$ cat src/rtl/edge_event_monitor.sv
// ---------------------------------------------------------------------------
// edge_event_monitor
//
// Multi-channel edge/event monitor. Each channel watches one synchronous
// signal and, depending on its 2-bit mode, reports rising, falling or both
// edges. For every channel the block keeps:
//   - a one-cycle registered event pulse (latency 1 from the sampled edge),
//   - a sticky "edge seen" flag,
//   - a saturating event counter with a sticky overflow flag,
//   - a no-activity watchdog with a sticky timeout flag.
// All flags are combined, under per-channel enables, into one interrupt.
//
// Parameters:
//   NUM_CH  - number of monitored channels (1..32)
//   CNT_W   - event counter width per channel (2..16)
//   TIMEOUT - idle cycles before the watchdog flag sets (1..65535)
//
// Ports:
//   i_clk          system clock, rising edge
//   i_rst          asynchronous active-high reset
//   i_sig          monitored signals, synchronous to i_clk
//   i_mode         per channel [2i+1:2i]: 00 off, 01 rise, 10 fall, 11 both
//   i_clr          per-channel clear pulse
//   i_irq_en       per-channel interrupt enable
//   o_edge_pulse   one-cycle qualifying-edge pulse
//   o_sticky       latched edge-seen flag
//   o_count        saturating counts, channel i at [CNT_W*i +: CNT_W]
//   o_ovf          sticky counter-saturation flag
//   o_timeout      sticky watchdog flag
//   o_irq          interrupt
// ---------------------------------------------------------------------------
module edge_event_monitor #(
    parameter int NUM_CH  = 4,
    parameter int CNT_W   = 8,
    parameter int TIMEOUT = 16
) (
    input  logic                      i_clk,
    input  logic                      i_rst,
    input  logic [NUM_CH-1:0]         i_sig,
    input  logic [2*NUM_CH-1:0]       i_mode,
    input  logic [NUM_CH-1:0]         i_clr,
    input  logic [NUM_CH-1:0]         i_irq_en,
    output logic [NUM_CH-1:0]         o_edge_pulse,
    output logic [NUM_CH-1:0]         o_sticky,
    output logic [CNT_W*NUM_CH-1:0]   o_count,
    output logic [NUM_CH-1:0]         o_ovf,
    output logic [NUM_CH-1:0]         o_timeout,
    output logic                      o_irq
);

    // Watchdog counter just wide enough to hold TIMEOUT itself.
    localparam int WD_W = (TIMEOUT < 2) ? 1 : $clog2(TIMEOUT + 1);
    localparam logic [WD_W-1:0]  WD_MAX  = WD_W'(TIMEOUT);
    localparam logic [CNT_W-1:0] CNT_MAX = {CNT_W{1'b1}};

    logic [NUM_CH-1:0] r_prev;
    logic              r_primed;

    // Previous-sample register and the priming bit. The priming bit keeps
    // the very first sample after reset from being compared against the
    // reset value of r_prev, which would otherwise fake an edge.
    always_ff @(posedge i_clk or posedge i_rst) begin
        if (i_rst) begin
            r_prev   <= '0;
            r_primed <= 1'b0;
        end else begin
            r_prev   <= i_sig;
            r_primed <= 1'b1;
        end
    end

    for (genvar g = 0; g < NUM_CH; g++) begin : g_ch
        logic [1:0]       w_mode;
        logic             w_rise;
        logic             w_fall;
        logic             w_qual;
        logic [WD_W-1:0]  w_wdNext;

        logic             r_edgePulse;
        logic             r_sticky;
        logic [CNT_W-1:0] r_count;
        logic             r_ovf;
        logic             r_timeout;
        logic [WD_W-1:0]  r_wd;

        assign w_mode   = i_mode[2*g+1:2*g];
        assign w_rise   = i_sig[g] & ~r_prev[g];
        assign w_fall   = ~i_sig[g] & r_prev[g];
        assign w_wdNext = r_wd + WD_W'(1);

        // Edge qualification uses the mode present at this same clock edge.
        always_comb begin
            w_qual = 1'b0;
            if (r_primed) begin
                unique case (w_mode)
                    2'b01:   w_qual = w_rise;
                    2'b10:   w_qual = w_fall;
                    2'b11:   w_qual = w_rise | w_fall;
                    default: w_qual = 1'b0;
                endcase
            end
        end

        // Per-channel state. The event pulse is emitted even when a clear
        // arrives at the same edge; clear wins for every other piece of
        // state. The watchdog parks at TIMEOUT once it gets there and is
        // frozen at zero while the channel is off, leaving the flag alone.
        always_ff @(posedge i_clk or posedge i_rst) begin
            if (i_rst) begin
                r_edgePulse <= 1'b0;
                r_sticky    <= 1'b0;
                r_count     <= '0;
                r_ovf       <= 1'b0;
                r_timeout   <= 1'b0;
                r_wd        <= '0;
            end else begin
                r_edgePulse <= w_qual;
                if (i_clr[g]) begin
                    r_sticky  <= 1'b0;
                    r_count   <= '0;
                    r_ovf     <= 1'b0;
                    r_timeout <= 1'b0;
                    r_wd      <= '0;
                end else begin
                    if (w_qual) begin
                        r_sticky <= 1'b1;
                        if (r_count == CNT_MAX) begin
                            r_ovf <= 1'b1;
                        end else begin
                            r_count <= r_count + CNT_W'(1);
                        end
                    end
                    if (w_mode == 2'b00) begin
                        r_wd <= '0;
                    end else if (w_qual) begin
                        r_wd <= '0;
                    end else if (r_wd != WD_MAX) begin
                        r_wd <= w_wdNext;
                        if (w_wdNext == WD_MAX) begin
                            r_timeout <= 1'b1;
                        end
                    end
                end
            end
        end

        assign o_edge_pulse[g]            = r_edgePulse;
        assign o_sticky[g]                = r_sticky;
        assign o_count[CNT_W*g +: CNT_W]  = r_count;
        assign o_ovf[g]                   = r_ovf;
        assign o_timeout[g]               = r_timeout;
    end

    // Interrupt is a pure function of registered flags and the enables, so
    // it carries no combinational path from the monitored signals.
    assign o_irq = |(i_irq_en & (o_sticky | o_timeout | o_ovf));

endmodule

$ cat config.mk
export PLATFORM = ihp-sg13g2
export DESIGN_NAME = edge_event_monitor
export DESIGN_NICKNAME = d
export VERILOG_FILES = /design/src/rtl/edge_event_monitor.sv
export SDC_FILE = /design/constraint.sdc
export NUM_CORES = 1
export LEC_CHECK = 0
export BUFFER_PORTS_ARGS = -buffer_cell sg13g2_buf_4
export CAP_MARGIN = 20
export CELL_PAD_IN_SITES_DETAIL_PLACEMENT = 1
export CELL_PAD_IN_SITES_GLOBAL_PLACEMENT = 2
export CORE_MARGIN = 20
export CORE_UTILIZATION = 35
export DETAILED_ROUTE_END_ITERATION = 10
export PLACE_DENSITY = 0.87
export SLEW_MARGIN = 20
export SYNTH_ARGS = -nofsm -noshare
export SYNTH_HDL_FRONTEND = slang
export SYNTH_SLANG_ARGS = --single-unit
$ cat constraint.sdc
create_clock -name i_clk -period 2.1 [get_ports i_clk]
set_input_delay 0.42 -clock i_clk [delete_from_list [all_inputs] [get_ports i_clk]]
set_output_delay 0.42 -clock i_clk [all_outputs]
set_load 0.05 [all_outputs]
==> results of run 1 <==
==> area by class of cell <==
cell class                      count  area share
Timing Repair Buffer               87       0.149
Inverter                           21      0.0149
Multi-Input combinational cell    230       0.312
Tie cell                            1    0.000948
Clock inverter                      7     0.00498
Sequential cell                    73       0.467
Clock buffer                       17      0.0512
==> power groups by stage <==
stage	clock [mW]	sequential, mW	combinational (mW)
3_5_place_dp	0	1.95	0.154
5_1_grt	1.03	1.94	0.166
2_1_floorplan	0	1.96	0.0831
6_report	0.957	1.93	0.151
3_3_place_gp	0	1.95	0.152
4_1_cts	0.978	1.93	0.155
==> metal layers <==
| metal | routed length [µm] | vias to the layer above | track usage | share of wire |
|---|---|---|---|---|
| Metal5 | 0 | - | 0 | 0 |
| Metal2 | 6580 | 1216 | 0.137 | 0.55 |
| Metal4 | 68 | 0 | 0 | 0.0057 |
| Metal3 | 5270 | 22 | 0.0880 | 0.44 |
| Metal1 | - | 1432 | - | - |
==> flip-flops by register name, summed over array words and instances (netlist names) <==
| register | flops |
|---|---|
| g_ch.r_sticky | 4 |
| g_ch.r_timeout | 4 |
| g_ch.r_edgePulse | 4 |
| r_primed | 1 |
| g_ch.r_count | 32 |
| g_ch.r_wd | 20 |
| r_prev | 4 |
| g_ch.r_ovf | 4 |
==> through the flow <==
stage | setup slack (ns) | cells | area [µm²] | utilization | power [mW]
detailed placement | 0.610 | 412 | 7220 | 0.420 | 2.11
floorplan | 0.201 | 353 | 6300 | - | 2.04
finish | 0.688 | 436 | 7650 | 0.445 | 3.04
global route | 0.579 | 436 | 7650 | 0.445 | 3.14
CTS | 0.635 | 436 | 7650 | 0.445 | 3.07
global placement | 0.661 | 412 | 7220 | 0.420 | 2.10
==> synthesized netlist by cell type, types with 9 or more instances <==
cell type,instances
nor3_1,14
inv_1,21
nand2b_1,9
nand2_1,16
dfrbpq_1,73
nand4_1,10
nor2_1,35
buf_1,22
and4_1,9
nand3_1,19
a21oi_1,27
==> worst min-delay path by stage <==
stage / start / slack, ns / depth (start not counted) / end
6_report: i_sig[3] / 0.18 / 1 / r_prev[3]
5_1_grt: i_sig[2] / 0.15 / 1 / r_prev[2]
4_1_cts: i_sig[2] / 0.17 / 1 / r_prev[2]
3_5_place_dp: g_ch[3].r_wd[4] / 0.29 / 2 / g_ch[3].r_wd[4]
3_3_place_gp: g_ch[3].r_wd[4] / 0.28 / 2 / g_ch[3].r_wd[4]
2_1_floorplan: g_ch[3].r_ovf / 0.27 / 2 / g_ch[3].r_ovf
==> cells by family after synthesis <==
kind of cell / Yosys count
XOR/XNOR: 14
flip-flops: 73
buffers and inverters: 49
multiplexers: 8
other: 1
AND/OR/NAND/NOR: 157
AO/OA/AOI/OAI: 51
==> impl_metrics.py, run 1 <==
metrics = {
    "status": {
        "status": "finished, violations left",
        "violations": "max-fanout violations",
    },
    "detailed_routing": {
        "routed_wirelength_mm": 11.9,
        "num_vias": 2670,
        "routedWlPerCell_um": 27.3,
        "drt_first_pass_iters": 4,
        "drt_iter0_markers": 161,
        "ant_nets": 0,
        "drc": 0,
        "vias_per_cell": 6.12,
    },
    "timing": {
        "rsz0062_at_grt": "no",
        "finalSetupViolCount": 0,
        "drv_fanout": 1,
        "fin_tns_setup_ns": 0,
        "period_needed_ns": 1.41,
        "tightest_slew_ns": 0.481,
        "post-route-period-util": 0.673,
        "whs_ns": 0.183,
        "finalHoldViolations": 0,
        "slew_headroom": 0.808,
        "fin_skew_ns": 0.00248,
        "drv_slew": 0,
        "fmax_mhz": 708,
    },
    "layout": {
        "areaGrowthSynthToFinish_pct": 21.4,
        "multiInputGateArea_um2": 2390,
        "fillCellCount": 1145,
        "antenna_cells": 0,
        "drive_gt1_frac": 0.218,
        "final_nets": 453,
        "final_cell_mix": "73 x dfrbpq_1, 71 x buf_4, 35 x nor2_1, 28 x inv_1, 27 x a21oi_1",
        "final_common_cell": "dfrbpq_1",
        "seq_area_um2": 3580,
    },
    "grt": {
        "grt_max_degree": 17,
        "grt_pass1_vias": 2934,
        "grt_overflow": 0,
        "grtUsageTotal": 0.0549,
        "grt_pass1_wl_mm": 19.1,
        "antenna_found_initial": 0,
    },
    "synth": {
        "muxShareOfSynthArea": 0.0230,
        "synthFlopType": "dfrbpq_1",
        "synth_comb_area_leader": "simple AND/OR/NAND/NOR gates",
        "yosysUniqueCellTypes": 31,
        "synth_xor_xnor_area_share": 0.0322,
        "syn_nets": 375,
        "synth_compound_gate_area_share": 0.0861,
        "syn-cell-area_um2": 6300,
        "syn_inst": 353,
        "ys_top_cells_by_area": "dfrbpq_1 57%, nor2_1 4.0%, a21oi_1 3.9%, nand3_1 2.7%, buf_1 2.5%",
        "synth_top_area_cell": "dfrbpq_1",
        "syn_area_per_cell_um2": 17.9,
        "synth-simple-area-share": 0.237,
        "yosysSeqAreaShare": 0.567,
        "ys_ff_latch": 73,
        "yosysWarnings": 1,
        "synth.top_cell.area_share": 0.567,
    },
    "power": {
        "p_leak_nw": 608,
        "clkPwrFrac": 0.314,
        "peakVddDrop_uv": 3220,
        "pwr-share-seq": 0.636,
        "internal_power_mw": 2.56,
        "p_switching_mw": 0.485,
        "pwr-share-comb": 0.050,
        "p_sw_frac": 0.159,
        "powerDensity_nw_per_um2": 397,
    },
    "critical_path": {
        "crit_slowest_cell": "dfrbpq_1",
        "max_stage_delay_ns": 0.19,
        "arrival_ns": 0.99,
        "worstPathMaxFanout": 3,
        "r2r-start": "r_primed",
        "r2r_slack_ns": 0.91,
        "crit_type": "register to primary output",
        "r2r_end": "g_ch[2].r_count[5]",
        "path_delay_family": "simple AND/OR/NAND/NOR gates",
        "path_cells": "or3_1 > a22oi_1 > nand2_1 > buf_4",
        "cp.required_ns": 1.68,
        "start_kind": "register",
        "crit_start": "g_ch[0].r_ovf",
        "crit_path_end": "o_irq",
        "reg2regPathDepth": 5,
        "end_kind": "primary output",
        "critPathBufInv": 1,
        "cp.depth": 4,
    },
    "run": {
        "cap_violations": 0,
    },
    "floorplanning": {
        "rows": 34,
        "initial_core_util": 0.366,
        "die_height_um": 174,
        "die_x_um": 174,
        "dieArea_um2": 30300,
        "nWellTaps": 0,
        "top_level_ports": 71,
        "core_area_um2": 17200,
    },
    "clock_tree": {
        "hold_buffers": 0,
        "cts_root_buffer": "buf_4",
        "clock_sinks": 73,
        "clk_pin_slew_worst_paths_ns": 0.03,
        "postCtsSetupBuffers": 0,
        "cts_max_level": 4,
        "numCtsBuffers": 17,
        "cts_resized": 0,
        "cts.path.max_buffers": 2,
        "cts_tree": "built",
        "clk_latency_ns": 0.33,
    },
    "place": {
        "gp_congestion": 0.517,
        "dp_hpwl_mm": 9.29,
        "io_buffers": 70,
    },
    "hold_path": {
        "hold_class": "input port to register",
    },
}
No activity file was read; power rests on OpenSTA's default activity.
==> inputs of run 2 (changes only) <==
==> constraint.sdc (replaced) <==
create_clock -name i_clk -period 1.37 [get_ports i_clk]
set_input_delay 0.274 -clock i_clk [delete_from_list [all_inputs] [get_ports i_clk]]
set_output_delay 0.274 -clock i_clk [all_outputs]
set_load 0.05 [all_outputs]
==> run 2 against run 1 <==
  * Sequential share of layout area down 0.54 points
  * Worst hold slack got worse by 0.15 ns
  * Largest cell class unchanged
  * Register-to-register slack got worse by 0.71 ns
  * Die area stayed put
  * Total power rose by 54%
  * Clock power rose by 55%
  * Critical endpoint unchanged
  * Global-route usage is 0.41 points higher
  * Setup slack worse by 0.59 ns
  * First-iteration DRC count shrank 25%
  * Combinational power grew 61%
  * The run still ends with max-fanout violations unresolved
  * Largest power group unchanged
  * Wire length increased by 6.4%
==> impl_metrics.py, run 2 (synthesis gave the netlist of run 1 again) <==
metrics = {
    "timing": {
        "drv_fanout": 1,
        "post-route-period-util": 0.928,
        "drv_slew": 0,
        "finalHoldViolations": 0,
        "fmax_mhz": 787,
        "slew_headroom": 0.897,
        "tightest_slew_ns": 0.259,
        "rsz0062_at_grt": "no",
        "fin_skew_ns": 0.00426,
        "finalSetupViolCount": 0,
        "whs_ns": 0.0321,
        "fin_tns_setup_ns": 0,
        "period_needed_ns": 1.27,
    },
    "critical_path": {
        "start_kind": "register",
        "critPathBufInv": 1,
        "arrival_ns": 1.00,
        "r2r_end": "g_ch[2].r_count[2]",
        "r2r-start": "r_primed",
        "path_delay_family": "simple AND/OR/NAND/NOR gates",
        "cp.required_ns": 1.10,
        "r2r_slack_ns": 0.20,
        "crit_slowest_cell": "or3_1",
        "end_kind": "primary output",
        "crit_type": "register to primary output",
        "worstPathMaxFanout": 3,
        "reg2regPathDepth": 5,
        "path_cells": "or3_1 > a22oi_1 > nand2_1 > buf_4",
        "max_stage_delay_ns": 0.20,
    },
    "power": {
        "p_sw_frac": 0.162,
        "powerDensity_nw_per_um2": 605,
        "pwr-share-seq": 0.633,
        "clkPwrFrac": 0.315,
        "p_leak_nw": 602,
        "peakVddDrop_uv": 7480,
        "p_switching_mw": 0.760,
        "pwr-share-comb": 0.052,
        "internal_power_mw": 3.93,
    },
    "layout": {
        "final_nets": 461,
        "fillCellCount": 1149,
        "finish.instance_area_um2": 7740,
        "final_common_cell": "dfrbpq_1",
        "seq_area_um2": 3580,
        "areaGrowthSynthToFinish_pct": 22.9,
        "multiInputGateArea_um2": 2390,
        "antenna_cells": 0,
        "final-instance-count-excl-fill": 444,
        "largest_reg_flops": 32,
        "final_cell_mix": "73 x dfrbpq_1, 71 x buf_4, 35 x nor2_1, 27 x inv_1, 27 x a21oi_1",
        "drive_gt1_frac": 0.223,
        "top_regs": "g_ch.r_count x32, g_ch.r_wd x20",
        "top_register": "g_ch.r_count",
        "finish.utilization": 0.450,
    },
    "clock_tree": {
        "cts_tree": "built",
        "cts.path.max_buffers": 2,
        "clk_latency_ns": 0.33,
        "cts_resized": 0,
        "cts_root_buffer": "buf_4",
        "numCtsBuffers": 17,
        "postCtsSetupBuffers": 0,
        "clock_sinks": 73,
        "clk_pin_slew_worst_paths_ns": 0.03,
        "cts_max_level": 4,
    },
    "grt": {
        "antenna_found_initial": 0,
        "grt_pass1_wl_mm": 20.5,
        "grt_pass1_vias": 2968,
        "grt_overflow": 0,
        "grtUsageTotal": 0.0589,
        "grt_max_degree": 17,
    },
    "detailed_routing": {
        "ant_nets": 0,
        "drt_first_pass_iters": 4,
        "drc": 0,
        "vias_per_cell": 6.03,
        "routedWlPerCell_um": 28.6,
        "num_vias": 2679,
        "drt_iter0_markers": 120,
        "routed_wirelength_mm": 12.7,
    },
    "hold_path": {
        "worstHoldStart": "i_sig[1]",
        "hold_depth": 1,
        "hold_class": "input port to register",
        "whs_endpoint": "r_prev[1]",
    },
    "floorplanning": {
        "rows": 34,
        "core_area_um2": 17200,
        "dieArea_um2": 30300,
        "die_x_um": 174,
        "top_level_ports": 71,
        "initial_core_util": 0.366,
        "nWellTaps": 0,
        "die_height_um": 174,
    },
    "place": {
        "placed_area_um2": 7300,
        "gp_congestion": 0.516,
        "place_inst": 419,
        "dp_hpwl_mm": 9.91,
        "io_buffers": 70,
    },
    "run": {
        "cap_violations": 0,
    },
    "status": {
        "violations": "max-fanout violations",
        "status": "finished, violations left",
    },
}
==> run 2: layout make-up <==
type                       instances  area share
clock buffer                      17      0.0506
clock inverter                     7     0.00492
inverter                          21      0.0150
multi-input combinational        230       0.308
sequential                        73       0.462
tie                                1    0.000937
timing repair buffer              95       0.159
==> run 2: power groups by stage <==
stage                     Combinational [mW]  Sequential, mW  Clock [mW]
after floorplan                        0.127            3.00           0
after global placement                 0.239            2.99           0
after detailed placement               0.246            3.00           0
after CTS                              0.248            2.97        1.52
after global routing                   0.268            2.97        1.61
final                                  0.243            2.97        1.48
==> run 2: worst max path at each step <==
stage	start	endpoint	cells after the start
6_report	g_ch[3].r_timeout	o_irq	4
5_1_grt	g_ch[3].r_sticky	o_irq	4
4_1_cts	g_ch[3].r_timeout	o_irq	4
3_5_place_dp	i_sig[2]	g_ch[2].r_count[2]	6
3_3_place_gp	i_sig[2]	g_ch[2].r_count[1]	7
2_1_floorplan	i_rst	g_ch[0].r_count[0]	1
==> run 2: what timing repair did <==
item	in CTS	in global routing
endpoints found under the setup margin	0	1
endpoints found under the hold margin	0	1
hold buffers	0	1
==> run 2: routing by layer <==
layer / routed length, µm / vias to the layer above / track usage
Metal5: 0 / - / 0
Metal4: 151 / 0 / 0.000592
Metal3: 5260 / 20 / 0.0858
Metal2: 7270 / 1203 / 0.158
Metal1: - / 1456 / -
==> run 2: through the flow <==
step                      worst slack [ns]  total power [mW]
after floorplan                      0.249              3.13
after global placement               0.206              3.23
after detailed placement             0.125              3.24
after CTS                           0.0521              4.73
after global routing               0.00271              4.84
final                               0.0989              4.69
==> inputs of run 3 (changes only) <==
--- a/config.mk
+++ b/config.mk
@@ -13,6 +13,7 @@
 export CORE_UTILIZATION = 35
 export DETAILED_ROUTE_END_ITERATION = 10
 export PLACE_DENSITY = 0.87
+export SETUP_SLACK_MARGIN = 0.5
 export SLEW_MARGIN = 20
 export SYNTH_ARGS = -nofsm -noshare
 export SYNTH_HDL_FRONTEND = slang
==> run 3 against run 2 <==
  * Global-route usage is 0.46 points higher
  * The run ends with max-fanout violations, negative setup slack unresolved
  * Core utilization is 9.4 points higher
  * Wire length is 15% higher
  * Sequential share of layout area is 7.1 points lower
  * Clock skew is 0.0011 ns higher
  * Die area stayed put
  * Critical path type unchanged
==> impl_metrics.py, run 3 (synthesis gave the netlist of run 1 again) <==
metrics = {
    "status": {
        "status": "finished, violations left",
        "violations": "max-fanout violations, negative setup slack",
    },
    "timing": {
        "period_needed_ns": 1.38,
        "fmax_mhz": 725,
        "rsz0062_at_grt": "yes",
        "drv_fanout": 1,
        "fin_skew_ns": 0.00533,
        "post-route-period-util": 1.01,
        "finalHoldViolations": 0,
        "slew_headroom": 0.896,
        "drv_slew": 0,
        "setup_slack_ns": -0.0101,
        "finalSetupViolCount": 1,
        "whs_ns": 0.0315,
        "tightest_slew_ns": 0.261,
    },
    "layout": {
        "final_cell_mix": "81 x buf_1, 70 x buf_8, 48 x dfrbpq_2, 26 x inv_1, 25 x dfrbpq_1",
        "top_regs": "g_ch.r_count x32, g_ch.r_wd x20",
        "finish.instance_area_um2": 9360,
        "final_nets": 535,
        "top_register": "g_ch.r_count",
        "fillCellCount": 1082,
        "areaGrowthSynthToFinish_pct": 48.6,
        "largest_reg_flops": 32,
        "antenna_cells": 0,
        "drive_gt1_frac": 0.424,
        "final_common_cell": "buf_1",
    },
    "grt": {
        "grt_pass1_vias": 3253,
        "grtUsageTotal": 0.0635,
        "grt_overflow": 0,
        "grt_max_degree": 17,
        "grt_pass1_wl_mm": 22.1,
        "antenna_found_initial": 0,
    },
    "run": {
        "cap_violations": 0,
    },
    "detailed_routing": {
        "routed_wirelength_mm": 14.5,
        "drc": 0,
        "drt_iter0_markers": 114,
        "drt_first_pass_iters": 6,
        "vias_per_cell": 5.79,
        "ant_nets": 0,
        "num_vias": 3048,
        "routedWlPerCell_um": 27.7,
    },
    "power": {
        "peakVddDrop_uv": 10300,
        "p_sw_frac": 0.168,
        "clkPwrFrac": 0.322,
        "pwr-share-comb": 0.068,
        "p_switching_mw": 0.820,
        "p_leak_nw": 530,
        "power_mw": 4.88,
        "pwr-share-seq": 0.610,
        "powerDensity_nw_per_um2": 522,
        "internal_power_mw": 4.06,
    },
    "critical_path": {
        "max_stage_delay_ns": 0.20,
        "path_delay_family": "simple AND/OR/NAND/NOR gates",
        "crit_slowest_cell": "a22oi_1",
        "worstPathMaxFanout": 2,
        "end_kind": "primary output",
        "critPathBufInv": 1,
        "arrival_ns": 1.11,
        "path_cells": "or3_1 > a22oi_1 > nand2_2 > buf_8",
        "cp.required_ns": 1.10,
        "start_kind": "register",
        "crit_type": "register to primary output",
    },
    "clock_tree": {
        "cts.path.max_buffers": 2,
        "clock_sinks": 73,
        "clk_pin_slew_worst_paths_ns": 0.04,
        "cts_root_buffer": "buf_4",
        "numCtsBuffers": 17,
        "cts_tree": "built",
        "cts_max_level": 4,
        "clk_latency_ns": 0.33,
    },
    "floorplanning": {
        "die_height_um": 174,
        "die_x_um": 174,
        "top_level_ports": 71,
        "dieArea_um2": 30300,
        "rows": 34,
        "nWellTaps": 0,
        "initial_core_util": 0.366,
        "core_area_um2": 17200,
    },
    "place": {
        "dp_hpwl_mm": 9.62,
        "placed_area_um2": 7340,
        "io_buffers": 70,
        "gp_congestion": 0.508,
        "dp_slack_ns": 0.172,
    },
    "hold_path": {
        "hold_class": "input port to register",
    },
}
run 3: cell count changes in the layout (fill, tap and decap cells not counted), moves of 13 or more:
cell | before | now
a21oi_1 | 27 | 12
buf_4 | 71 | 22
a21oi_2 | 5 | 20
dfrbpq_1 | 73 | 25
nor2_1 | 35 | 20
buf_2 | 3 | 16
nor2_2 | 0 | 15
buf_1 | 20 | 81
dfrbpq_2 | 0 | 48
buf_8 | 17 | 70
run 3: metal layers:
| metal | wire length, µm | share of wire | global-route usage | vias to the layer above |
|---|---|---|---|---|
| Metal4 | 149 | 0.010 | 0.000740 | 0 |
| Metal3 | 5630 | 0.39 | 0.0924 | 27 |
| Metal5 | 0 | 0 | 0 | - |
| Metal2 | 8770 | 0.60 | 0.171 | 1414 |
| Metal1 | - | - | - | 1607 |
run 3: metrics by stage:
stage | utilization | instances | TNS (ns)
global placement | 0.427 | 416 | 0
detailed placement | 0.427 | 416 | 0
CTS | 0.515 | 503 | -0.0193
global route | 0.544 | 526 | -0.0888
floorplan | - | 353 | 0
finish | 0.544 | 526 | -0.0101
run 3: cell type report:
| type | count | area, µm² | share of cell area |
|---|---|---|---|
| multi-input cells | 230 | 2630 | 0.281 |
| clock buffers | 25 | 450 | 0.0481 |
| tie cells | 1 | 7.26 | 0.000775 |
| repair buffers | 169 | 2450 | 0.262 |
| clock inverters | 7 | 38.1 | 0.00407 |
| inverters | 21 | 125 | 0.0134 |
| flip-flops and latches | 73 | 3660 | 0.391 |
run 3: final timing paths:
check                      slack, ns              from                   to  cells after the start
setup / recovery               -0.01  g_ch[1].r_sticky                o_irq                      4
max in group asynchronous       0.79             i_rst  g_ch[2].r_edgePulse                      4
hold reg to reg                 0.30   g_ch[1].r_wd[4]      g_ch[1].r_wd[4]                      2
hold / removal                  0.03          i_sig[0]            r_prev[0]                      1
setup reg to reg                0.35          r_primed   g_ch[0].r_count[4]                      5
min in group asynchronous       0.33             i_rst   g_ch[2].r_count[1]                      3
run 3: worst register-to-register path, stage delays in order (launching register included):
cell      delay [ns]
dfrbpq_2        0.22
buf_2           0.09
nand4_1         0.10
a21oi_2         0.16
and3_1          0.17
mux2_1          0.17
run 3: repair_timing:
| item | in CTS | in global routing |
|---|---|---|
| gates resized for setup | 102 | 42 |
| hold endpoints to repair | 0 | 1 |
| hold buffers | 0 | 1 |
| pin swaps | 52 | 20 |
| gates cloned | 0 | 0 |
| setup buffers | 55 | 22 |
| endpoints found under the setup margin | 112 | 114 |
run 3: power by group through the flow:
stage | logic (mW) | clock network, mW | registers, mW
2_1_floorplan | 0.132 | 0 | 3.00
5_1_grt | 0.356 | 1.69 | 2.98
4_1_cts | 0.294 | 1.61 | 2.98
3_3_place_gp | 0.237 | 0 | 3.00
6_report | 0.332 | 1.57 | 2.98
3_5_place_dp | 0.243 | 0 | 3.00
